$ cat config.mk
export PLATFORM = asap7
export DESIGN_NAME = button_toggle_pulse
export DESIGN_NICKNAME = d
export VERILOG_FILES = /design/src/rtl/button_toggle_pulse.sv
export SDC_FILE = /design/constraint.sdc
export NUM_CORES = 1
export LEC_CHECK = 0
export BUFFER_PORTS_ARGS = -buffer_cell BUFx2_ASAP7_75t_R
export CORE_AREA = 1 1 7.5 7.7
export CORNER = TC
export DETAILED_ROUTE_END_ITERATION = 16
export DIE_AREA = 0 0 8.5 8.7
export PLACE_DENSITY = 0.86
export SETUP_SLACK_MARGIN = 20.0
export SYNTH_ARGS = -nofsm -noshare
export SYNTH_HDL_FRONTEND = slang
export SYNTH_SLANG_ARGS = --single-unit
$ cat constraint.sdc
# times in ps, capacitances in fF
create_clock -name clk -period 650 [get_ports clk]
set_input_delay 130 -clock clk [delete_from_list [all_inputs] [get_ports clk]]
set_output_delay 130 -clock clk [all_outputs]
set_load 0.5 [all_outputs]
$ cat src/rtl/button_toggle_pulse.sv
// Debounces a raw push-button and emits a one-cycle toggle request per accepted press.
// Also exports the debounced level and a wrapping count of accepted presses.
module button_toggle_pulse #(
    parameter int DEBOUNCE_CYCLES = 4,
    parameter int CNT_W           = 8
) (
    input  logic             clk,
    input  logic             reset,
    input  logic             btn_in,
    output logic             t_out,
    output logic             btn_level,
    output logic [CNT_W-1:0] press_count
);

    // state   | meaning
    // IDLE    | debounced level low, input agrees
    // ARM     | level low, counting high samples toward a press
    // PRESSED | debounced level high, input agrees
    // DISARM  | level high, counting low samples toward a release
    typedef enum logic [1:0] {
        IDLE    = 2'd0,
        ARM     = 2'd1,
        PRESSED = 2'd2,
        DISARM  = 2'd3
    } state_t;

    localparam logic [15:0] STAB_LAST = 16'(DEBOUNCE_CYCLES - 1);

    logic             sync1_q;
    logic             sync2_q;
    state_t           state_q, state_d;
    logic [15:0]      stab_q, stab_d;
    logic             t_out_q, t_out_d;
    logic             level_q, level_d;
    logic [CNT_W-1:0] count_q, count_d;

    always_ff @(posedge clk or posedge reset) begin
        if (reset) begin
            sync1_q <= 1'b0;
            sync2_q <= 1'b0;
            state_q <= IDLE;
            stab_q  <= 16'd0;
            t_out_q <= 1'b0;
            level_q <= 1'b0;
            count_q <= '0;
        end else begin
            sync1_q <= btn_in;
            sync2_q <= sync1_q;
            state_q <= state_d;
            stab_q  <= stab_d;
            t_out_q <= t_out_d;
            level_q <= level_d;
            count_q <= count_d;
        end
    end

    always_comb begin
        state_d = state_q;
        stab_d  = stab_q;
        t_out_d = 1'b0;
        count_d = count_q;
        case (state_q)
            IDLE: begin
                if (sync2_q) begin
                    state_d = ARM;
                    stab_d  = 16'd1;
                end
            end
            ARM: begin
                if (!sync2_q) begin
                    state_d = IDLE;
                    stab_d  = 16'd0;
                end else if (stab_q == STAB_LAST) begin
                    // The only place a press is accepted, so pulse and count together.
                    state_d = PRESSED;
                    stab_d  = 16'd0;
                    t_out_d = 1'b1;
                    count_d = count_q + {{(CNT_W-1){1'b0}}, 1'b1};
                end else begin
                    stab_d = stab_q + 16'd1;
                end
            end
            PRESSED: begin
                if (!sync2_q) begin
                    state_d = DISARM;
                    stab_d  = 16'd1;
                end
            end
            DISARM: begin
                if (sync2_q) begin
                    state_d = PRESSED;
                    stab_d  = 16'd0;
                end else if (stab_q == STAB_LAST) begin
                    state_d = IDLE;
                    stab_d  = 16'd0;
                end else begin
                    stab_d = stab_q + 16'd1;
                end
            end
            default: begin
                state_d = IDLE;
                stab_d  = 16'd0;
            end
        endcase
        level_d = (state_d == PRESSED) || (state_d == DISARM);
    end

    assign t_out       = t_out_q;
    assign btn_level   = level_q;
    assign press_count = count_q;

endmodule

* Word level (Yosys, flattened, before mapping)
Index checks and enable logic that the tools add are counted.
** Operators by class
- $add $sub $neg :: 2
- Reductions and logical operators :: 4
- Multiplexer cells :: 16
- Equality and inequality tests :: 8
** Operators by type and width (count)
- 2-to-1 mux 16 bit :: 5
- case mux 16 bit (4 select lines) :: 1
- adder 16 x 1 -> 16 bit (second input constant) :: 1
- == test 16 x 2 -> 1 bit (second input constant) :: 1
- 2-to-1 mux 2 bit :: 6
- adder 8 x 1 -> 8 bit (second input constant) :: 1
- == test 2 bit (second input constant) :: 4
- case mux 2 bit (4 select lines) :: 1
- inequality test 2 bit (second input constant) :: 2
- 2-to-1 mux 1 bit :: 3
- AND reduction 3 bit :: 1
- == test 2 x 1 -> 1 bit (second input constant) :: 1
- logical NOT 2 bit :: 1
- AND reduction 2 bit :: 1
- logical OR 1 bit :: 1
** Word-level totals
- Output and inout port bits :: 10
- Input port bits :: 3
- Logic and storage cells :: 37
- Bits in registers :: 30

* Logic depth before layout (Yosys ltp)
- Depth in word-level cells :: 6
- Gate-level depth with buffers :: 6
- Mapped depth without buffers :: 5

* Worst setup path before layout
No wires, ideal clock.
- Path type :: reg2reg
- Start point :: register stab_q[3]
- End point :: register stab_q[11]
- Data arrival time :: 275.4 ps
- Library setup time :: 8.4 ps
- Buffers on the path :: 1
- Cell stages (with the launch flop) :: 7
- Period minus slack after synthesis :: 283.8 ps
- Required time :: 641.6 ps
- Slack :: 366.2 ps
- Path through :: DFFASRHQNx1 > AND4x1 > AND5x2 > AOI211x1 > BUFx3 > OA21x2 > AO21x2
** Between the ends
- Longest elaborated chain between the ends :: 4
- Elaborated cells between the ends (all ways) :: 6
- Those cells by class :: add/sub (1); eq/ne (1); mux (4)
** Ends and longest elaborated chain
- from (decl) :: RTL line 32 : logic [15:0] stab_q, stab_d;
- from (signal assigned) :: RTL line 50 : stab_q <= stab_d;
- adder 16 x 1 -> 16 bit or == test 16 x 2 -> 1 bit (tied branches)
- 2-to-1 mux 16 bit * :: RTL line 73, 93
- 2-to-1 mux 16 bit (on tied branches) :: RTL line 90, 70
- case mux 16 bit (4 select lines) * :: RTL line 62 : case (state_q)
Every way passes the cells marked *; elsewhere a longest branch is shown, timed or not.
A chain may end at the register's enable or synchronous reset.

* Worst setup path after layout
Same ends and word-level chain as after synthesis.

==> PnR_summary.wiki <==
{| class="wikitable"
! Metric !! Value
|-
| Number of endpoints with negative hold slack in the final report || 0
|-
| Reg clk slew, reported paths || 26 ps
|-
| Number of inserted filler cells in the final layout || 236
|-
| Share of async-settable or async-resettable flops after synthesis || 1.000
|-
| Kind of launch point of the worst setup path || flip-flop
|-
| Uppermost metal layer occupied by signal nets || M5
|-
| WL M4 || 28 um
|-
| DIE AREA || 73.95 um^2
|-
| Worst slew margin || 0.2448
|-
| Cell area after placement || 25.86 um^2
|-
| GRT Util Overall || 0.06801
|-
| Arrival time of the worst setup path || 404 ps
|-
| Clock tree from TritonCTS || built
|-
| Type of destination of the critical path || flip-flop
|-
| Flip-flop cell with the highest count after synthesis || DFFASRHQNx1
|-
| Yosys warning count || 1
|-
| Clock sink total || 29
|-
| DIE HEIGHT || 8.700 um
|-
| Final Cycle Share || 0.5550
|-
| Initial Util || 0.5483
|-
| Input/output buffers || 12
|-
| Count of routing violations after the opening detailed-route iteration || 48
|-
| Count of distinct cell types in the synthesized netlist || 26
|-
| Inserted Diodes || 0
|-
| Final slew viol count || 0
|-
| Remaining design rule violation count || 0
|-
| Synthesized area || 22.83 um^2
|-
| Area taken by multi-input logic gates || 9.885 um^2
|-
| Worst slack on hold paths || 48.47 ps
|-
| Maximum clock insertion buffer count || 2
|-
| Vias in the first global route || 1451
|-
| Count of pins on the block boundary || 13
|-
| Most frequent cells in the layout || INVx1 (33), DFFASRHQNx1 (29), TIEHIx1 (29)
|-
| Area share of the largest cell type after synthesis || 0.4815
|-
| CTS Buf Count || 5
|-
| Clock network latency to the later pin of the worst-skew pair || 49 ps
|-
| Setup repair after global routing missed its margin || no
|-
| Path class of the lowest-slack min-delay path || flip-flop to flip-flop
|-
| Library cell used as clock root buffer || BUFx2
|-
| Final Critical Period || 360.8 ps
|-
| Antenna viol nets, final || 0
|-
| Sum of negative setup slack || 0 ps
|-
| Leakage || 18.07 nW
|-
| Cell taking the most area after synthesis || DFFASRHQNx1
|-
| Maximum number of pins on one net before global-route repair || 30
|-
| Quantity of hold-fixing buffers added after cts || 0
|-
| Per-instance average area after synthesis || 0.1401 um^2
|-
| Total number of H-tree levels || 2
|-
| Half-perimeter wire length of the detailed placement result || 269.1 um
|-
| Finished Cell Area || 26.48 um^2
|-
| Area taken by flip-flops and latches || 10.99 um^2
|-
| Count of final setup violators || 0
|-
| Detailed-routing iteration count for the pre-antenna-repair pass || 2
|-
| Status || finished, final reports clean
|-
| Commonest non-fill, non-tap cell in the layout || INVx1
|-
| Sequential share of the synthesized area || 0.4815
|-
| Worst-path maximum fanout || 25
|-
| Wire length of the first global-routing pass || 630 um
|-
| Number of cells produced by synthesis || 163
|-
| Via count || 1548
|-
| Mean routed wirelength per cell || 1.462 um
|-
| Pwr Density || 4960 mW/mm^2
|-
| Area growth from synthesis to layout || 15.97%
|-
| Share of cells above drive strength 1 || 0.2098
|-
| Flops & latches, synth || 29
|-
| Total routed wirelength || 370 um
|-
| Resize count post-CTS || 0
|-
| M2 wire length || 132 um
|-
| Detailed-routed wire length on M3 || 195 um
|-
| Core Area || 41.64 um^2
|-
| Reg2Reg Setup Slack || 289 ps
|-
| Rows || 24
|-
| Fmax || 2772 MHz
|-
| Max-capacitance violation count || 0
|-
| Worst voltage drop across the vdd grid || 1.012 mV
|-
| Data required time at the worst endpoint || 694 ps
|-
| Final weighted congestion in routability-driven placement || 0.4785
|-
| Transition time at the pin with the least slew margin || 241.7 ps
|-
| Overflow left after global routing || 0
|-
| DIE WIDTH || 8.500 um
|-
| Via density || 6.119
|-
| Clock Skews || 4.401 ps
|-
| # Post-CTS Setup Buffers || 0
|-
| Leading cell types by total area after synthesis || DFFASRHQNx1 (48%), AO21x1 (6.9%), INVx1 (6.3%), XNOR2x2 (4.9%), OR3x1 (4.2%)
|-
| Final net count || 208
|-
| Kind of critical path || flip-flop to flip-flop
|}
==> synth_stat cells, drive strengths merged (4+ instances only) <==
library cell   n
BUF            5
XNOR2          8
INV           33
OR4            6
NOR2           9
AND3           7
AO32           4
AND4           6
DFFASRHQN     29
AO21          24
OR3           11
==> final cells by class <==
cell class | count | area share
flip-flops and latches | 29 | 0.4152
inverters | 33 | 0.05452
multi-input cells | 95 | 0.3733
repair buffers | 12 | 0.03304
tie cells | 29 | 0.04791
well taps | 48 | 0.05286
clock buffers | 7 | 0.02313
==> power breakdown <==
part / total (mW) / internal [mW] / switching [mW]
clock network: 0.0313 / 0.0144 / 0.0168
registers: 0.0495 / 0.0410 / 0.00849
logic: 0.0505 / 0.0226 / 0.0279
total: 0.131 / 0.0780 / 0.0533
==> stage by stage <==
| stage | cells | setup WS, ps | util | total power, mW |
|---|---|---|---|---|
| finish | 253 | 289.2 | 0.6359 | 0.1313 |
| global route | 253 | 274.1 | 0.6359 | 0.1365 |
| CTS | 253 | 293.2 | 0.6359 | 0.1312 |
| detailed placement | 246 | 295.7 | 0.6211 | 0.1007 |
| global placement | 246 | 303.5 | 0.6211 | 0.09969 |
| floorplan | 191 | 366.2 | - | 0.09687 |
==> logic make-up (layout without fill, tap and decap cells) <==
| logic type | count (synthesis) | count (layout) | synth area share |
|---|---|---|---|
| buffers and inverters | 38 | 52 | 0.08365 |
| flip-flops | 29 | 29 | 0.4815 |
| XOR/XNOR | 8 | 8 | 0.05683 |
| AO/OA/AOI/OAI | 34 | 34 | 0.1481 |
| other | 1 | 29 | 0.001916 |
| AND/OR/NAND/NOR | 53 | 53 | 0.2280 |
==> state kept, by name, summed over array words and instances (netlist names) <==
register	flops
stab_q	16
press_count	8
btn_level	1
state_q	1
sync1_q	1
sync2_q	1
t_out	1
==> worst max-delay path, cell delays in order, from the launching register on <==
cell and delay [ps]:
DFFASRHQNx1 79, AND4x1 41, AND5x2 45, AOI211x1 111, OA21x2 53, AO21x2 25
==> per-layer routing <==
layer,global-route usage,vias to the layer above
M1,-,600
M2,0.1443,844
M3,0.1375,90
M4,0.02739,14
M5,0.02375,0
M6,0,0
M7,0,-
==> final timing paths <==
kind,startpoint,endpoint,cells after the start
max in group asynchronous,reset,stab_q[3],2
setup reg to reg,stab_q[3],stab_q[11],5
hold / removal,sync1_q,sync2_q,1
min in group asynchronous,reset,press_count[7],2
setup / recovery,stab_q[3],stab_q[11],5
hold reg to reg,sync1_q,sync2_q,1
No activity file was read; power rests on OpenSTA's default activity.
